This run uses the IHP SG13G2 PDK with a modified .lib file. The gates' delay, capacitance and power values were changed, so the results differ from those of the original IHP SG13G2. The other PDK files (.lef, .gds, wire RC) are unchanged.

<file path="src/rtl/reaction_if.sv">
// Bus between the reaction-timer controller and its surroundings: pulse inputs,
// random seed and the round status/result outputs.
interface reaction_if;
  logic        tick_1ms;
  logic        start;
  logic        react;
  logic [11:0] lfsr_val;
  logic        stim_led;
  logic        busy;
  logic [13:0] rt_ms;
  logic [13:0] best_ms;
  logic        result_valid;
  logic        false_start;
  logic        timeout;

  modport master (
    output tick_1ms, start, react, lfsr_val,
    input  stim_led, busy, rt_ms, best_ms, result_valid, false_start, timeout
  );

  modport slave (
    input  tick_1ms, start, react, lfsr_val,
    output stim_led, busy, rt_ms, best_ms, result_valid, false_start, timeout
  );
endinterface

</file>
<file path="src/rtl/reaction_ctrl.sv">
// Reaction-time game controller: random pre-stimulus delay, stimulus, then
// measures the player's response in ms and tracks the best result.
module reaction_ctrl #(
  parameter int unsigned MIN_DELAY = 500,
  parameter int unsigned MAX_TIME  = 9999
) (
  input logic       clk,
  input logic       rst,
  reaction_if.slave bus
);

  typedef enum logic [2:0] {StIdle, StWait, StStim, StDone, StFault} state_e;

  localparam logic [12:0] MinDelay = 13'(MIN_DELAY);
  localparam logic [13:0] MaxTime  = 14'(MAX_TIME);
  localparam logic [13:0] BestNone = 14'h3FFF;

  state_e      state_q, state_d;
  logic [12:0] delay_q, delay_d;
  logic [13:0] rt_cnt_q, rt_cnt_d;
  logic [13:0] rt_ms_q, rt_ms_d;
  logic [13:0] best_q, best_d;
  logic        valid_q, valid_d;
  logic        timeout_q, timeout_d;

  always_ff @(posedge clk) begin
    if (rst) begin
      state_q   <= StIdle;
      delay_q   <= '0;
      rt_cnt_q  <= '0;
      rt_ms_q   <= '0;
      best_q    <= BestNone;
      valid_q   <= 1'b0;
      timeout_q <= 1'b0;
    end else begin
      state_q   <= state_d;
      delay_q   <= delay_d;
      rt_cnt_q  <= rt_cnt_d;
      rt_ms_q   <= rt_ms_d;
      best_q    <= best_d;
      valid_q   <= valid_d;
      timeout_q <= timeout_d;
    end
  end

  always_comb begin
    state_d   = state_q;
    delay_d   = delay_q;
    rt_cnt_d  = rt_cnt_q;
    rt_ms_d   = rt_ms_q;
    best_d    = best_q;
    valid_d   = 1'b0;
    timeout_d = timeout_q;

    case (state_q)
      // react is ignored here, so start alone decides the transition
      StIdle, StDone, StFault: begin
        if (bus.start) begin
          delay_d   = MinDelay + {1'b0, bus.lfsr_val};
          rt_cnt_d  = '0;
          timeout_d = 1'b0;
          state_d   = StWait;
        end
      end
      StWait: begin
        if (bus.react) begin
          state_d = StFault;
        end else if (bus.tick_1ms) begin
          if (delay_q <= 13'd1) begin
            delay_d  = '0;
            rt_cnt_d = '0;
            state_d  = StStim;
          end else begin
            delay_d = delay_q - 13'd1;
          end
        end
      end
      StStim: begin
        // react wins over a coincident tick so the pre-increment count is captured
        if (bus.react) begin
          rt_ms_d = rt_cnt_q;
          valid_d = 1'b1;
          if (rt_cnt_q < best_q) best_d = rt_cnt_q;
          state_d = StDone;
        end else if (bus.tick_1ms) begin
          if (rt_cnt_q + 14'd1 == MaxTime) begin
            rt_cnt_d  = MaxTime;
            rt_ms_d   = MaxTime;
            valid_d   = 1'b1;
            timeout_d = 1'b1;
            state_d   = StDone;
          end else begin
            rt_cnt_d = rt_cnt_q + 14'd1;
          end
        end
      end
      default: state_d = StIdle;
    endcase
  end

  assign bus.stim_led     = (state_q == StStim);
  assign bus.busy         = (state_q == StWait) || (state_q == StStim);
  assign bus.false_start  = (state_q == StFault);
  assign bus.timeout      = timeout_q;
  assign bus.rt_ms        = rt_ms_q;
  assign bus.best_ms      = best_q;
  assign bus.result_valid = valid_q;

endmodule
</file>
<file path="src/flat_wrapper.sv">
// flat-port wrapper written by rule: the top's interface ports become plain ports
module reaction_ctrl_flat 
#(
  parameter int unsigned MIN_DELAY = 500,
  parameter int unsigned MAX_TIME  = 9999
)
  (clk, rst, bus_tick_1ms, bus_start, bus_react, bus_lfsr_val, bus_stim_led, bus_busy, bus_rt_ms, bus_best_ms, bus_result_valid, bus_false_start, bus_timeout);
  reaction_if bus_i ();
  input logic clk;
  input logic rst;
  input wire logic [$bits(bus_i.tick_1ms)-1:0] bus_tick_1ms;
  input wire logic [$bits(bus_i.start)-1:0] bus_start;
  input wire logic [$bits(bus_i.react)-1:0] bus_react;
  input wire logic [$bits(bus_i.lfsr_val)-1:0] bus_lfsr_val;
  output wire logic [$bits(bus_i.stim_led)-1:0] bus_stim_led;
  output wire logic [$bits(bus_i.busy)-1:0] bus_busy;
  output wire logic [$bits(bus_i.rt_ms)-1:0] bus_rt_ms;
  output wire logic [$bits(bus_i.best_ms)-1:0] bus_best_ms;
  output wire logic [$bits(bus_i.result_valid)-1:0] bus_result_valid;
  output wire logic [$bits(bus_i.false_start)-1:0] bus_false_start;
  output wire logic [$bits(bus_i.timeout)-1:0] bus_timeout;
  assign bus_i.tick_1ms = bus_tick_1ms;
  assign bus_i.start = bus_start;
  assign bus_i.react = bus_react;
  assign bus_i.lfsr_val = bus_lfsr_val;
  assign bus_stim_led = bus_i.stim_led;
  assign bus_busy = bus_i.busy;
  assign bus_rt_ms = bus_i.rt_ms;
  assign bus_best_ms = bus_i.best_ms;
  assign bus_result_valid = bus_i.result_valid;
  assign bus_false_start = bus_i.false_start;
  assign bus_timeout = bus_i.timeout;
  reaction_ctrl #(.MIN_DELAY(MIN_DELAY), .MAX_TIME(MAX_TIME)) u_core (.clk(clk), .rst(rst), .bus(bus_i));
endmodule
</file>
<file path="config.mk">
export PLATFORM = ihp-sg13g2
export DESIGN_NAME = reaction_ctrl_flat
export DESIGN_NICKNAME = d
export VERILOG_FILES = /design/src/rtl/reaction_if.sv /design/src/rtl/reaction_ctrl.sv /design/src/flat_wrapper.sv
export SDC_FILE = /design/constraint.sdc
export NUM_CORES = 1
export LEC_CHECK = 0
export ABC_AREA = 1
export BUFFER_PORTS_ARGS = -buffer_cell sg13g2_buf_4
export CORE_MARGIN = 20
export CORE_UTILIZATION = 40
export CTS_BUF_LIST = sg13g2_buf_8
export DETAILED_ROUTE_END_ITERATION = 6
export GPL_TIMING_DRIVEN = 0
export LIB_FILES = /design/modified/sg13g2_stdcell_typ_1p20V_25C.lib
export SYNTH_ARGS = -nofsm -noshare
export SYNTH_HDL_FRONTEND = slang
export SYNTH_SLANG_ARGS = --single-unit
</file>
<file path="constraint.sdc">
create_clock -name clk -period 2.67 [get_ports clk]
set_clock_uncertainty 0.05 [all_clocks]
set_input_delay 0.534 -clock clk [delete_from_list [all_inputs] [get_ports clk]]
set_output_delay 0.534 -clock clk [all_outputs]
set_load 0.01 [all_outputs]
</file>
<file path="ihp-sg13g2_excerpts/config.mk">
# Some lines of ihp-sg13g2/config.mk
# The design's config.mk overrides what is set with ?=.
export DONT_USE_CELLS += \
sg13g2_lgcp_1 \
sg13g2_sighold \
sg13g2_slgcp_1 \
sg13g2_dfrbp_2
export IO_PLACER_V ?= Metal2
export IO_PLACER_H ?= Metal3
export MIN_ROUTING_LAYER    ?= Metal2
export MAX_ROUTING_LAYER    ?= Metal5
</file>
<file path="ihp-sg13g2_excerpts/tech.lef">
# Some lines of ihp-sg13g2/lef/sg13g2_tech.lef
LAYER Metal2
  TYPE ROUTING ;
  DIRECTION VERTICAL ;
  PITCH 0.48 ;
  WIDTH 0.20 ;
END Metal2
LAYER Metal3
  TYPE ROUTING ;
  DIRECTION HORIZONTAL ;
  PITCH 0.42 ;
  WIDTH 0.20 ;
END Metal3
LAYER Metal4
  TYPE ROUTING ;
  DIRECTION VERTICAL ;
  PITCH 0.48 ;
  WIDTH 0.20 ;
END Metal4
LAYER Metal5
  TYPE ROUTING ;
  DIRECTION HORIZONTAL ;
  PITCH 0.42 ;
  WIDTH 0.20 ;
END Metal5
# Some lines of ihp-sg13g2/lef/sg13g2_stdcell.lef
SITE CoreSite
  CLASS CORE ;
  SIZE 0.48 BY 3.78 ;
END CoreSite
</file>
<file path="ihp-sg13g2_excerpts/setRC.tcl">
# Some lines of ihp-sg13g2/setRC.tcl
# Resistance in kohm and capacitance in pF, per um of wire. Final timing uses extracted values instead.
set_layer_rc -layer Metal2 -resistance 2.53519E-03 -capacitance 1.69121E-04
set_layer_rc -layer Metal3 -resistance 1.54329E-03 -capacitance 1.82832E-04
set_layer_rc -layer Metal4 -resistance 6.31424E-04 -capacitance 1.66454E-04
set_layer_rc -layer Metal5 -resistance 6.84051E-04 -capacitance 8.57431E-05
set_wire_rc -signal -resistance 2.07259E-03 -capacitance 1.73072E-04
set_wire_rc -clock -resistance 2.48603E-03 -capacitance 1.44812E-04
</file>
<file path="ihp-sg13g2_excerpts/modified/cells.lib">
/* Modified .lib (not the original IHP SG13G2 values) */
/* Excerpt of the modified library that the flow read. It holds, for a selection of cell families,
   the type with the most total area after synthesis. It also covers part of the worst setup path
   after synthesis. Some of that path's arcs have their delay table, with only the index points near
   the path's slews and loads. Where several tables fit an arc's edges, the slowest sets its delay;
   tables that set no delay on this path are left out. Further tables are examples, with their first
   few index points only. Other cells, attributes and tables are omitted. */
/* /design/modified/sg13g2_stdcell_typ_1p20V_25C.lib (modified) */
library (sg13g2_stdcell_typ_1p20V_25C) {
  delay_model : table_lookup;
  capacitive_load_unit (1,pf);
  leakage_power_unit : "1pW";
  time_unit : "1ns";
  voltage_unit : "1V";
  nom_voltage : 1.2;
  power_lut_template (POWER_7x7ds1) {
    variable_1 : input_transition_time;
    variable_2 : total_output_net_capacitance;
  }
  lu_table_template (TIMING_DELAY_7x7ds1) {
    variable_1 : input_net_transition;
    variable_2 : total_output_net_capacitance;
  }
  power_lut_template (passive_POWER_7x1ds1) {
    variable_1 : input_transition_time;
  }
  cell (sg13g2_a21o_1) {
    area : 12.7008;
    pin (X) {
      direction : "output";
      function : "((A1*A2)+B1)";
      timing () {
        related_pin : "A1";
        timing_sense : positive_unate;
        timing_type : combinational;
        when : "!B1";
        cell_rise (TIMING_DELAY_7x7ds1) {
          index_1 ("0.0186, 0.0966");
          index_2 ("0.001, 0.0234");
          values ( \
            "0.0864225, 0.162062", \
            "0.124808, 0.200581" \
          );
        }
      }
    }
    pin (A1) {
      direction : "input";
      capacitance : 0.002473;
    }
    pin (A2) {
      direction : "input";
      capacitance : 0.00255468;
    }
    pin (B1) {
      direction : "input";
      capacitance : 0.00239478;
    }
  }
  cell (sg13g2_a22oi_1) {
    area : 10.8486;
    cell_leakage_power : 251.346;
    pin (Y) {
      direction : "output";
      function : "!((A1*A2)+(B1*B2))";
    }
    pin (A1) {
      direction : "input";
      capacitance : 0.00282429;
    }
    pin (A2) {
      direction : "input";
      capacitance : 0.00281708;
    }
    pin (B1) {
      direction : "input";
      capacitance : 0.00276446;
    }
    pin (B2) {
      direction : "input";
      capacitance : 0.002744;
    }
  }
  cell (sg13g2_and3_1) {
    area : 12.7008;
    cell_leakage_power : 237.592;
    pin (X) {
      direction : "output";
      function : "(A*B*C)";
      timing () {
        related_pin : "A";
        timing_sense : positive_unate;
        timing_type : combinational;
        cell_rise (TIMING_DELAY_7x7ds1) {
          index_1 ("0.0186, 0.0966, 0.174");
          index_2 ("0.001, 0.0234");
          values ( \
            "0.0782133, 0.143992", \
            "0.105879, 0.172102", \
            "0.126019, 0.193577" \
          );
        }
      }
    }
    pin (A) {
      direction : "input";
      capacitance : 0.00220608;
    }
    pin (B) {
      direction : "input";
      capacitance : 0.00218754;
    }
    pin (C) {
      direction : "input";
      capacitance : 0.00219456;
    }
  }
  cell (sg13g2_buf_1) {
    area : 7.2576;
    cell_leakage_power : 97.079;
    pin (X) {
      direction : "output";
      function : "A";
      timing () {
        related_pin : "A";
        timing_sense : positive_unate;
        timing_type : combinational;
        cell_rise (TIMING_DELAY_7x7ds1) {
          index_1 ("0.0186, 0.0966, 0.174");
          index_2 ("0.001, 0.0234");
          values ( \
            "0.0332996, 0.0772611", \
            "0.0555928, 0.0999828", \
            "0.069538, 0.114422" \
          );
        }
      }
    }
    pin (A) {
      direction : "input";
      capacitance : 0.00205968;
    }
  }
  cell (sg13g2_dfrbpq_1) {
    area : 48.9888;
    cell_leakage_power : 464.57;
    pin (Q) {
      direction : "output";
      function : "IQ";
      timing () {
        related_pin : "CLK";
        timing_sense : non_unate;
        timing_type : rising_edge;
        cell_rise (TIMING_DELAY_7x7ds1) {
          index_1 ("0.0186, 0.0966");
          index_2 ("0.001, 0.0234");
          values ( \
            "0.112545, 0.15952", \
            "0.139596, 0.186985" \
          );
        }
      }
    }
    pin (CLK) {
      direction : "input";
      capacitance : 0.00268659;
      internal_power () {
        rise_power (passive_POWER_7x1ds1) {
          index_1 ("0.0186, 0.0966");
          values ( \
            "0.0108259, 0.0104473" \
          );
        }
      }
    }
    pin (D) {
      direction : "input";
      capacitance : 0.00137703;
    }
    pin (RESET_B) {
      direction : "input";
      capacitance : 0.00493406;
    }
    ff (IQ,IQN) {
      clear : "RESET_B'";
      clocked_on : "CLK";
      next_state : "D";
    }
  }
  cell (sg13g2_inv_1) {
    area : 5.4432;
    cell_leakage_power : 93.8748;
    pin (Y) {
      direction : "output";
      function : "!(A)";
      timing () {
        related_pin : "A";
        timing_sense : negative_unate;
        timing_type : combinational;
        cell_fall (TIMING_DELAY_7x7ds1) {
          index_1 ("0.0186, 0.0966, 0.174");
          index_2 ("0.001, 0.0234, 0.039");
          values ( \
            "0.0137198, 0.0497823, 0.0735595", \
            "0.0273821, 0.0813165, 0.107283", \
            "0.0347807, 0.104808, 0.135359" \
          );
        }
      }
      internal_power () {
        related_pin : "A";
        rise_power (POWER_7x7ds1) {
          index_1 ("0.0186, 0.0966");
          index_2 ("0.001, 0.0234");
          values ( \
            "0.00118433, 0.00152297", \
            "0.00118398, 0.00133446" \
          );
        }
      }
    }
    pin (A) {
      direction : "input";
      capacitance : 0.00252336;
    }
  }
  cell (sg13g2_nand2_1) {
    area : 7.2576;
    cell_leakage_power : 156.804;
    pin (Y) {
      direction : "output";
      function : "!(A*B)";
      timing () {
        related_pin : "A";
        timing_sense : negative_unate;
        timing_type : combinational;
        cell_rise (TIMING_DELAY_7x7ds1) {
          index_1 ("0.0186, 0.0966");
          index_2 ("0.001, 0.0234, 0.039");
          values ( \
            "0.0168113, 0.0642766, 0.096271", \
            "0.0323421, 0.0958396, 0.128975" \
          );
        }
      }
      timing () {
        related_pin : "B";
        timing_sense : negative_unate;
        timing_type : combinational;
        cell_rise (TIMING_DELAY_7x7ds1) {
          index_1 ("0.0186, 0.0966");
          index_2 ("0.001, 0.0234");
          values ( \
            "0.0195945, 0.0667754", \
            "0.0386551, 0.09877" \
          );
        }
      }
      internal_power () {
        related_pin : "B";
        rise_power (POWER_7x7ds1) {
          index_1 ("0.0186, 0.0966, 0.174");
          index_2 ("0.001, 0.0234");
          values ( \
            "0.00174552, 0.00187754", \
            "0.00160901, 0.00175573", \
            "0.00171311, 0.00170054" \
          );
        }
      }
    }
    pin (A) {
      direction : "input";
      capacitance : 0.00225103;
    }
    pin (B) {
      direction : "input";
      capacitance : 0.00232293;
    }
  }
  cell (sg13g2_nand2b_1) {
    area : 9.072;
    pin (Y) {
      direction : "output";
      function : "!(!A_N*B)";
      timing () {
        related_pin : "B";
        timing_sense : negative_unate;
        timing_type : combinational;
        cell_fall (TIMING_DELAY_7x7ds1) {
          index_1 ("0.0186, 0.0966, 0.174");
          index_2 ("0.001, 0.0234, 0.039");
          values ( \
            "0.028013, 0.0980544, 0.145382", \
            "0.0452651, 0.124295, 0.172307", \
            "0.0558152, 0.147135, 0.197539" \
          );
        }
      }
    }
    pin (A_N) {
      direction : "input";
      capacitance : 0.0017489;
    }
    pin (B) {
      direction : "input";
      capacitance : 0.00235979;
    }
  }
  cell (sg13g2_nor2_1) {
    area : 7.2576;
    cell_leakage_power : 82.0943;
    pin (Y) {
      direction : "output";
      function : "!(A+B)";
      timing () {
        related_pin : "B";
        timing_sense : negative_unate;
        timing_type : combinational;
        cell_rise (TIMING_DELAY_7x7ds1) {
          index_1 ("0.0186, 0.0966");
          index_2 ("0.001, 0.0234");
          values ( \
            "0.0276461, 0.13095", \
            "0.0454883, 0.158487" \
          );
        }
      }
    }
    pin (A) {
      direction : "input";
      capacitance : 0.00243254;
    }
    pin (B) {
      direction : "input";
      capacitance : 0.00233525;
    }
  }
  cell (sg13g2_o21ai_1) {
    area : 9.072;
    cell_leakage_power : 111.443;
    pin (Y) {
      direction : "output";
      function : "!((A1+A2)*B1)";
      timing () {
        related_pin : "A2";
        timing_sense : negative_unate;
        timing_type : combinational;
        cell_fall (TIMING_DELAY_7x7ds1) {
          index_1 ("0.0186, 0.0966");
          index_2 ("0.001, 0.0234, 0.039");
          values ( \
            "0.0290986, 0.098918, 0.146416", \
            "0.0462985, 0.124868, 0.17298" \
          );
        }
      }
    }
    pin (A1) {
      direction : "input";
      capacitance : 0.00293325;
    }
    pin (A2) {
      direction : "input";
      capacitance : 0.00290632;
    }
    pin (B1) {
      direction : "input";
      capacitance : 0.00279238;
    }
  }
  cell (sg13g2_or2_1) {
    area : 9.072;
    cell_leakage_power : 205.662;
    pin (X) {
      direction : "output";
      function : "(A+B)";
      timing () {
        related_pin : "A";
        timing_sense : positive_unate;
        timing_type : combinational;
        cell_rise (TIMING_DELAY_7x7ds1) {
          index_1 ("0.0186, 0.0966");
          index_2 ("0.001, 0.0234, 0.039");
          values ( \
            "0.0343837, 0.074628, 0.101122", \
            "0.0570535, 0.0976171, 0.124144" \
          );
        }
      }
    }
    pin (A) {
      direction : "input";
      capacitance : 0.00219719;
    }
    pin (B) {
      direction : "input";
      capacitance : 0.00204444;
    }
  }
  cell (sg13g2_tiehi) {
    area : 7.2576;
    cell_leakage_power : 92.3251;
    pin (L_HI) {
      direction : "output";
      function : "1";
    }
  }
  cell (sg13g2_xnor2_1) {
    area : 14.5152;
    cell_leakage_power : 284.36;
    pin (Y) {
      direction : "output";
      function : "!(A^B)";
      timing () {
        related_pin : "A";
        timing_sense : non_unate;
        timing_type : combinational;
        cell_rise (TIMING_DELAY_7x7ds1) {
          index_1 ("0.0186, 0.0966, 0.174");
          index_2 ("0.001, 0.0234");
          values ( \
            "0.0467806, 0.160317", \
            "0.0704665, 0.187981", \
            "0.0851806, 0.211876" \
          );
        }
      }
    }
    pin (A) {
      direction : "input";
      capacitance : 0.00427256;
    }
    pin (B) {
      direction : "input";
      capacitance : 0.00386712;
    }
  }
}
</file>
The following results are with the modified .lib, not the original.
## Word-level counts from Yosys, hierarchy flattened

Index checks and enable logic that the tools add are counted.

- Input bits: 17
- Bits in latches: 0
- RAM bits: 0
- ROM bits: 0
- Register bits after elaboration: 60
- Memories kept: 0
- Output and inout port bits: 33

- Equality and inequality tests: 16
- Add/subtract/negate cells: 3
- $lt $le $gt $ge: 2
- Muxes and demuxes: 32
- Multiply operators: 0
- Divide/modulo/power cells: 0
- Bitwise logic cells: 1
- Reductions and logical operators: 15
- Shift operators: 0

Operator list:

| operator | count |
|---|---|
| 2-to-1 mux 14 bit | 10 |
| 2-to-1 mux 13 bit | 4 |
| case mux 14 bit (3 select lines) | 1 |
| case mux 13 bit (2 select lines) | 1 |
| 2-to-1 mux 3 bit | 7 |
| adder 14 x 1 -> 14 bit (second input constant) | 1 |
| == test 14 bit (second input constant) | 1 |
| less-than comparator 14 bit | 1 |
| adder 9 x 12 -> 13 bit (first input constant) | 1 |
| <= comparator 13 x 1 -> 1 bit (second input constant) | 1 |
| subtractor 13 x 1 -> 13 bit (second input constant) | 1 |
| inequality test 2 bit (second input constant) | 5 |
| AND reduction 5 bit | 2 |
| case mux 3 bit (3 select lines) | 1 |
| nonzero test 2 bit | 4 |
| 2-to-1 mux 1 bit | 7 |
| AND reduction 7 bit | 1 |
| == test 3 x 2 -> 1 bit (second input constant) | 2 |
| inequality test 3 x 2 -> 1 bit (second input constant) | 2 |
| inequality test 3 bit (second input constant) | 2 |
| AND reduction 3 bit | 2 |
| inequality test 2 x 1 -> 1 bit (second input constant) | 2 |
| AND reduction 4 bit | 1 |
| == test 3 x 1 -> 1 bit (second input constant) | 1 |
| 8 further kinds | 8 |

## Logic depth before layout (Yosys ltp)

- Depth after elaboration: 6
- Gate-level depth with buffers: 21
- Depth with buffers taken out: 20

## Worst setup path before layout

OpenSTA, ideal clock, no wires.

- Path type: in2reg
- Start point: in bus_lfsr_val[2]
- End point: reg u_core.delay_q[12]
- Path slack: 1.428 ns
- Setup time: 0.082 ns
- Arrival: 1.110 ns
- Stages: 15
- Path through: nand2_1 -> nand2b_1 -> nor2_1 -> inv_1 -> nor2_1 -> inv_1 -> nor2_1 -> nand2_1 -> nand2_1 -> nor2_1 -> inv_1 -> o21ai_1 -> nand2_1 -> a21o_1 -> inv_1

- Cells in the longest elaborated chain, start to end: 3

Ends and longest elaborated chain:

| element | line | source |
|---|---|---|
| start: declaration | flat_wrapper.sv:14 | `input wire logic [$bits(bus_i.lfsr_val)-1:0] bus_lfsr_val;` |
| adder 9 x 12 -> 13 bit | reaction_ctrl.sv:59 | `delay_d = MinDelay + {1'b0, bus.lfsr_val};` |
| 2-to-1 mux 13 bit | reaction_ctrl.sv:58 | `if (bus.start) begin` |
| case mux 13 bit (2 select lines) | reaction_ctrl.sv:55 | `case (state_q)` |
| end signal: assignment | reaction_ctrl.sv:37 | `delay_q <= delay_d;` |
| end: declaration | reaction_ctrl.sv:19 | `logic [12:0] delay_q, delay_d;` |

No other way between the ends. The select of a mux whose other input is x is not followed.
A chain may end at the register's enable or synchronous reset.

## Worst setup path after layout

- Start point: reg u_core.state_q[0]
- End point: reg u_core.rt_cnt_q[7]

- Cells in the longest elaborated chain, start to end: 4
- Elaborated cells between the ends (all ways): 15
- Classes of those cells: 10 x eq/ne; 1 x mux; 4 x reduce/logical

Ends and longest elaborated chain:

| element | line | source |
|---|---|---|
| start: declaration | reaction_ctrl.sv:18 | `state_e state_q, state_d;` |
| start signal: assignment | reaction_ctrl.sv:28 | `state_q <= StIdle;` |
| start signal: assignment | reaction_ctrl.sv:36 | `state_q <= state_d;` |
| == test 3 bit (tied with other cells) | reaction_ctrl.sv:55 |  |
| OR reduction 3 bit | reaction_ctrl.sv:55 |  |
| inequality test 2 bit (no line) or nonzero test 3 bit (tied branches) | - |  |
| AND reduction 7 bit (no line) | - |  |
| end signal: assignment | reaction_ctrl.sv:38 | `rt_cnt_q <= rt_cnt_d;` |
| end: declaration | reaction_ctrl.sv:20 | `logic [13:0] rt_cnt_q, rt_cnt_d;` |

Parallel ways exist; a longest one is shown, timed or not.

## The excerpt's cells in the synthesized netlist

Instances and area:

| cell type | count | area of all instances (um^2) |
|---|---|---|
| dfrbpq_1 | 60 | 2939.3 |
| nand2_1 | 109 | 791.1 |
| inv_1 | 96 | 522.5 |
| nor2_1 | 51 | 370.1 |
| o21ai_1 | 39 | 353.8 |
| a22oi_1 | 15 | 162.7 |
| buf_1 | 13 | 94.3 |
| xnor2_1 | 6 | 87.1 |
| nand2b_1 | 8 | 72.6 |
| a21o_1 | 3 | 38.1 |
| and3_1 | 1 | 12.7 |
| or2_1 | 1 | 9.1 |
| tiehi | 1 | 7.3 |
| types not in the excerpt (17) | 127 | 1319.1 |
| total | 530 | 6779.8 |

## Cell delays on the worst setup path before layout

OpenSTA, ideal clock, no wires.

- Path type: in2reg
- Input arrival: 0.5340 ns

Arc by arc:

| cell type | pins | edges | input slew (ns) | fanout | load capacitance (pF) | cell delay (ns) |
|---|---|---|---|---|---|---|
| nand2_1 | B to Y | fall to rise | 0.0000 | 2 | 0.0049 | 0.0227 |
| nand2b_1 | B to Y | rise to fall | 0.0218 | 3 | 0.0067 | 0.0467 |
| nor2_1 | B to Y | fall to rise | 0.0393 | 2 | 0.0065 | 0.0585 |
| inv_1 | A to Y | rise to fall | 0.0587 | 2 | 0.0045 | 0.0278 |
| nor2_1 | B to Y | fall to rise | 0.0193 | 2 | 0.0064 | 0.0530 |
| inv_1 | A to Y | rise to fall | 0.0556 | 1 | 0.0023 | 0.0227 |
| nor2_1 | B to Y | fall to rise | 0.0145 | 2 | 0.0047 | 0.0436 |
| nand2_1 | A to Y | rise to fall | 0.0438 | 3 | 0.0070 | 0.0475 |
| nand2_1 | A to Y | fall to rise | 0.0410 | 2 | 0.0050 | 0.0305 |
| nor2_1 | B to Y | rise to fall | 0.0256 | 3 | 0.0076 | 0.0311 |
| inv_1 | A to Y | fall to rise | 0.0253 | 1 | 0.0031 | 0.0196 |
| o21ai_1 | A2 to Y | rise to fall | 0.0153 | 2 | 0.0047 | 0.0398 |
| nand2_1 | A to Y | fall to rise | 0.0374 | 1 | 0.0025 | 0.0239 |
| a21o_1 | A1 to X | rise to rise | 0.0205 | 1 | 0.0026 | 0.0927 |
| inv_1 | A to Y | rise to fall | 0.0294 | 1 | 0.0014 | 0.0163 |

- Arrival: 1.1103 ns
- Data required time: 2.5380 ns
- Path slack: 1.4277 ns

The following results are with the modified .lib, not the original.
==> flow_summary.json <==
{
  "grt.metal3_usage": 0.106,
  "critical_path_required_ns": 2.67,
  "wire_length_of_the_first_global_routing_pass_microns": 22400,
  "cts_tree": "built",
  "gr-usage-metal4": 0.00366,
  "worstPathMaxFanout": 8,
  "violations": "max-fanout violations",
  "area_growth_syn_to_layout_pct": 25.0,
  "floorplan.die_area_sq_um": 29000,
  "worst-r2r-setup-slack_ns": 1.16,
  "syn_area_sq_um": 6780,
  "die_width_microns": 170,
  "insertion_delay_ns": 0.14,
  "antenna_found_initial": 0,
  "drcViolationCount": 0,
  "root_buffer": "buf_8",
  "final.setup.tns_ns": 0,
  "synthesis.yosys.warnings": 1,
  "unrepaired_setup_endpoints_after_global_routing": "false",
  "fanout_violations": 1,
  "max-clock-path-buffers": 2,
  "grt_util_overall": 0.0688,
  "setup.worst_path.start_class": "register",
  "initial_utilization": 0.419,
  "dpl.hpwl_microns": 11400,
  "rr_worst_depth": 15,
  "routed-wl-metal3_microns": 5990,
  "drv.max_cap_violation_count": 0,
  "synth.ff_latch_count": 60,
  "syn_inst": 530,
  "number_of_post_cts_setup_repair_buffers": 0,
  "tritoncts.num_buffers": 17,
  "final_net_count": 692,
  "synth_area_per_cell_sq_um": 12.8,
  "startpoint": "u_core.state_q[0]",
  "ys_seq_area_frac": 0.434,
  "place_inst": 656,
  "first_global_vias": 3667,
  "cts.reportedPaths.clkPinSlew_ns": 0.02,
  "max-slew-margin-rel": 0.892,
  "via_per_inst": 5.29,
  "report.final.setup_viol": 0,
  "final-hold-violation-count": 0,
  "fmax_mhz": 663,
  "totalWireLength_microns": 14000,
  "cp_data_arrival_time_ns": 1.50,
  "hold_path_class": "reg -> reg",
  "route.antenna.remaining_nets": 0,
  "overflow": 0,
  "power.density_cell_area_nw_per_um2": 372,
  "die_y_microns": 170,
  "period_share": 0.565,
  "postCtsResizedCells": 0,
  "route.detailed.wl_per_inst_microns": 20.7,
  "clkSinkCount": 60,
  "metal2_length_microns": 7490,
  "period_needed_ns": 1.51,
  "worstMarginPinSlew_ns": 0.271,
  "lkg_pwr_nw": 768,
  "coreArea_sq_um": 16200,
  "nWellTaps": 0,
  "row_count": 33,
  "cts.htree.levels": 4,
  "num_io_pins": 50,
  "r2r-end": "u_core.rt_cnt_q[7]",
  "grt.busiest_layer": "Metal2",
  "share_of_final_layout_standard_cells_stronger_than_drive_strength_1": 0.143,
  "timing.rr.start": "u_core.state_q[0]",
  "rd_place_congestion": 0.499,
  "fin_cells": 677,
  "port_buffers": 49,
  "metal4_wirelength_microns": 554,
  "outcome": "finished, violations left",
  "endpoint": "u_core.rt_cnt_q[7]",
  "irDropWorstVdd_v": 0.00730,
  "metal2_usage": 0.174,
  "worst-setup-path-type": "reg -> reg",
  "firstDrtPassIters": 4,
  "critPathCaptureType": "register",
  "ctsHoldBuffers": 0,
  "grt_start_max_net_pins": 17,
  "synthDistinctLibCells": 30,
  "antenna_cells_inserted": 0,
  "drt_iter0_markers": 128,
  "vias": 3583,
  "max_slew_violation_count": 0
}
-- logic make-up (layout without fill, tap and decap cells) --
family | count (synthesis) | count (layout) | share of synthesized area
AOI/OAI and AO/OA | 74 | 74 | 0.107
and+or+nand+nor | 270 | 270 | 0.333
other | 1 | 60 | 0.00107
xor gates and xnor gates | 7 | 7 | 0.0150
buffers and inverters | 118 | 206 | 0.111
DFF | 60 | 60 | 0.434
-- worst min path at each step --
stage / from / endpoint / slack, ns / cells after the start
final: u_core.bus.best_ms[9] / u_core.bus.best_ms[9] / 0.17 / 2
after global routing: u_core.bus.best_ms[3] / u_core.bus.best_ms[3] / 0.19 / 2
after CTS: u_core.bus.best_ms[9] / u_core.bus.best_ms[9] / 0.18 / 2
after detailed placement: u_core.bus.best_ms[9] / u_core.bus.best_ms[9] / 0.17 / 2
after global placement: u_core.bus.best_ms[5] / u_core.bus.best_ms[5] / 0.17 / 2
after floorplan: u_core.rt_cnt_q[10] / u_core.bus.best_ms[10] / 0.17 / 2
-- flip-flops by register name, summed over array words and instances, names as in the netlist --
name and flops:
u_core.rt_cnt_q 14, u_core.bus.result_valid 1, u_core.bus.rt_ms 14, u_core.bus.best_ms 14
u_core.bus.timeout 1, u_core.delay_q 13, u_core.state_q 3
-- cell usage after synthesis --
library cell / number / area share
o21ai_1: 39 / 0.052
nand2_2: 8 / 0.013
nor4_1: 2 / 0.0032
nand4_1: 4 / 0.0064
nor2b_1: 7 / 0.0094
and3_1: 1 / 0.0019
dfrbpq_1: 60 / 0.43
a22oi_1: 15 / 0.024
nor3_2: 1 / 0.0024
buf_4: 2 / 0.0043
nand3b_1: 2 / 0.0037
nand2b_1: 8 / 0.011
inv_2: 1 / 0.0011
xor2_1: 1 / 0.0021
a221oi_1: 3 / 0.0064
buf_1: 13 / 0.014
nor2_2: 5 / 0.0080
a21oi_1: 14 / 0.019
nand2_1: 109 / 0.12
or2_1: 1 / 0.0013
nand2b_2: 8 / 0.017
buf_8: 3 / 0.010
inv_1: 96 / 0.077
xnor2_1: 6 / 0.013
buf_2: 3 / 0.0040
nand3_1: 52 / 0.070
nor2_1: 51 / 0.055
a21o_1: 3 / 0.0056
tiehi: 1 / 0.0011
nor3_1: 11 / 0.015
-- area by class of cell --
| class | count | area [sq um] |
|---|---|---|
| Fill cell | 1005 | 7690 |
| Multi-Input combinational cell | 351 | 3080 |
| Sequential cell | 60 | 2940 |
| Timing Repair Buffer | 67 | 842 |
| Inverter | 97 | 530 |
| Tie cell | 60 | 435 |
| Clock buffer | 17 | 401 |
| Buffer | 21 | 221 |
| Clock inverter | 4 | 21.8 |
-- power by group --
part / switching (mW) / total, mW / internal [mW]
Combinational: 0.576 / 0.977 / 0.400
Sequential: 0.0750 / 1.46 / 1.39
Clock: 0.254 / 0.709 / 0.454
Total: 0.906 / 3.15 / 2.24
-- metal layers --
| metal | vias to the layer above | part of all wire |
|---|---|---|
| Metal5 | - | 0.00078 |
| Metal4 | 4 | 0.039 |
| Metal3 | 81 | 0.43 |
| Metal2 | 1542 | 0.53 |
| Metal1 | 1956 | - |
-- worst max-delay path, cell delays in order (launching register included) --
cell and delay (ns):
dfrbpq_1 0.14, inv_1 0.03, nor3_1 0.05, buf_1 0.07, buf_1 0.12, inv_1 0.08
buf_1 0.11, nor2_1 0.06, buf_1 0.06, buf_1 0.11, inv_1 0.09, nand2_1 0.10
buf_1 0.08, buf_1 0.11, a22oi_1 0.10, nor2_1 0.06
-- stage by stage --
stage / hold WS, ns / utilization / area (sq um) / setup slack (ns) / total power [mW]
2_1_floorplan: 0.168 / - / 7210 / 1.43 / 2.08
3_3_place_gp: 0.173 / 0.490 / 7920 / 1.26 / 2.38
3_5_place_dp: 0.175 / 0.498 / 8050 / 1.11 / 2.45
4_1_cts: 0.179 / 0.524 / 8470 / 1.13 / 3.18
5_1_grt: 0.194 / 0.524 / 8470 / 1.00 / 3.36
6_report: 0.174 / 0.524 / 8470 / 1.16 / 3.15
-- cells in the final DEF (no fill, tap or decap), drive strengths merged, types with 3 or more instances in the layout --
| master | Yosys | routed |
|---|---|---|
| nand2 | 117 | 117 |
| a21o | 3 | 3 |
| inv | 97 | 101 |
| nor2b | 7 | 7 |
| a22oi | 15 | 15 |
| nor2 | 56 | 56 |
| tiehi | 1 | 60 |
| a21oi | 14 | 14 |
| nand4 | 4 | 4 |
| dfrbpq | 60 | 60 |
| nand3 | 52 | 52 |
| buf | 21 | 105 |
| o21ai | 39 | 39 |
| nand2b | 16 | 16 |
| nor3 | 12 | 12 |
| xnor2 | 6 | 6 |
| a221oi | 3 | 3 |
Power figures use the tool's default switching activity.
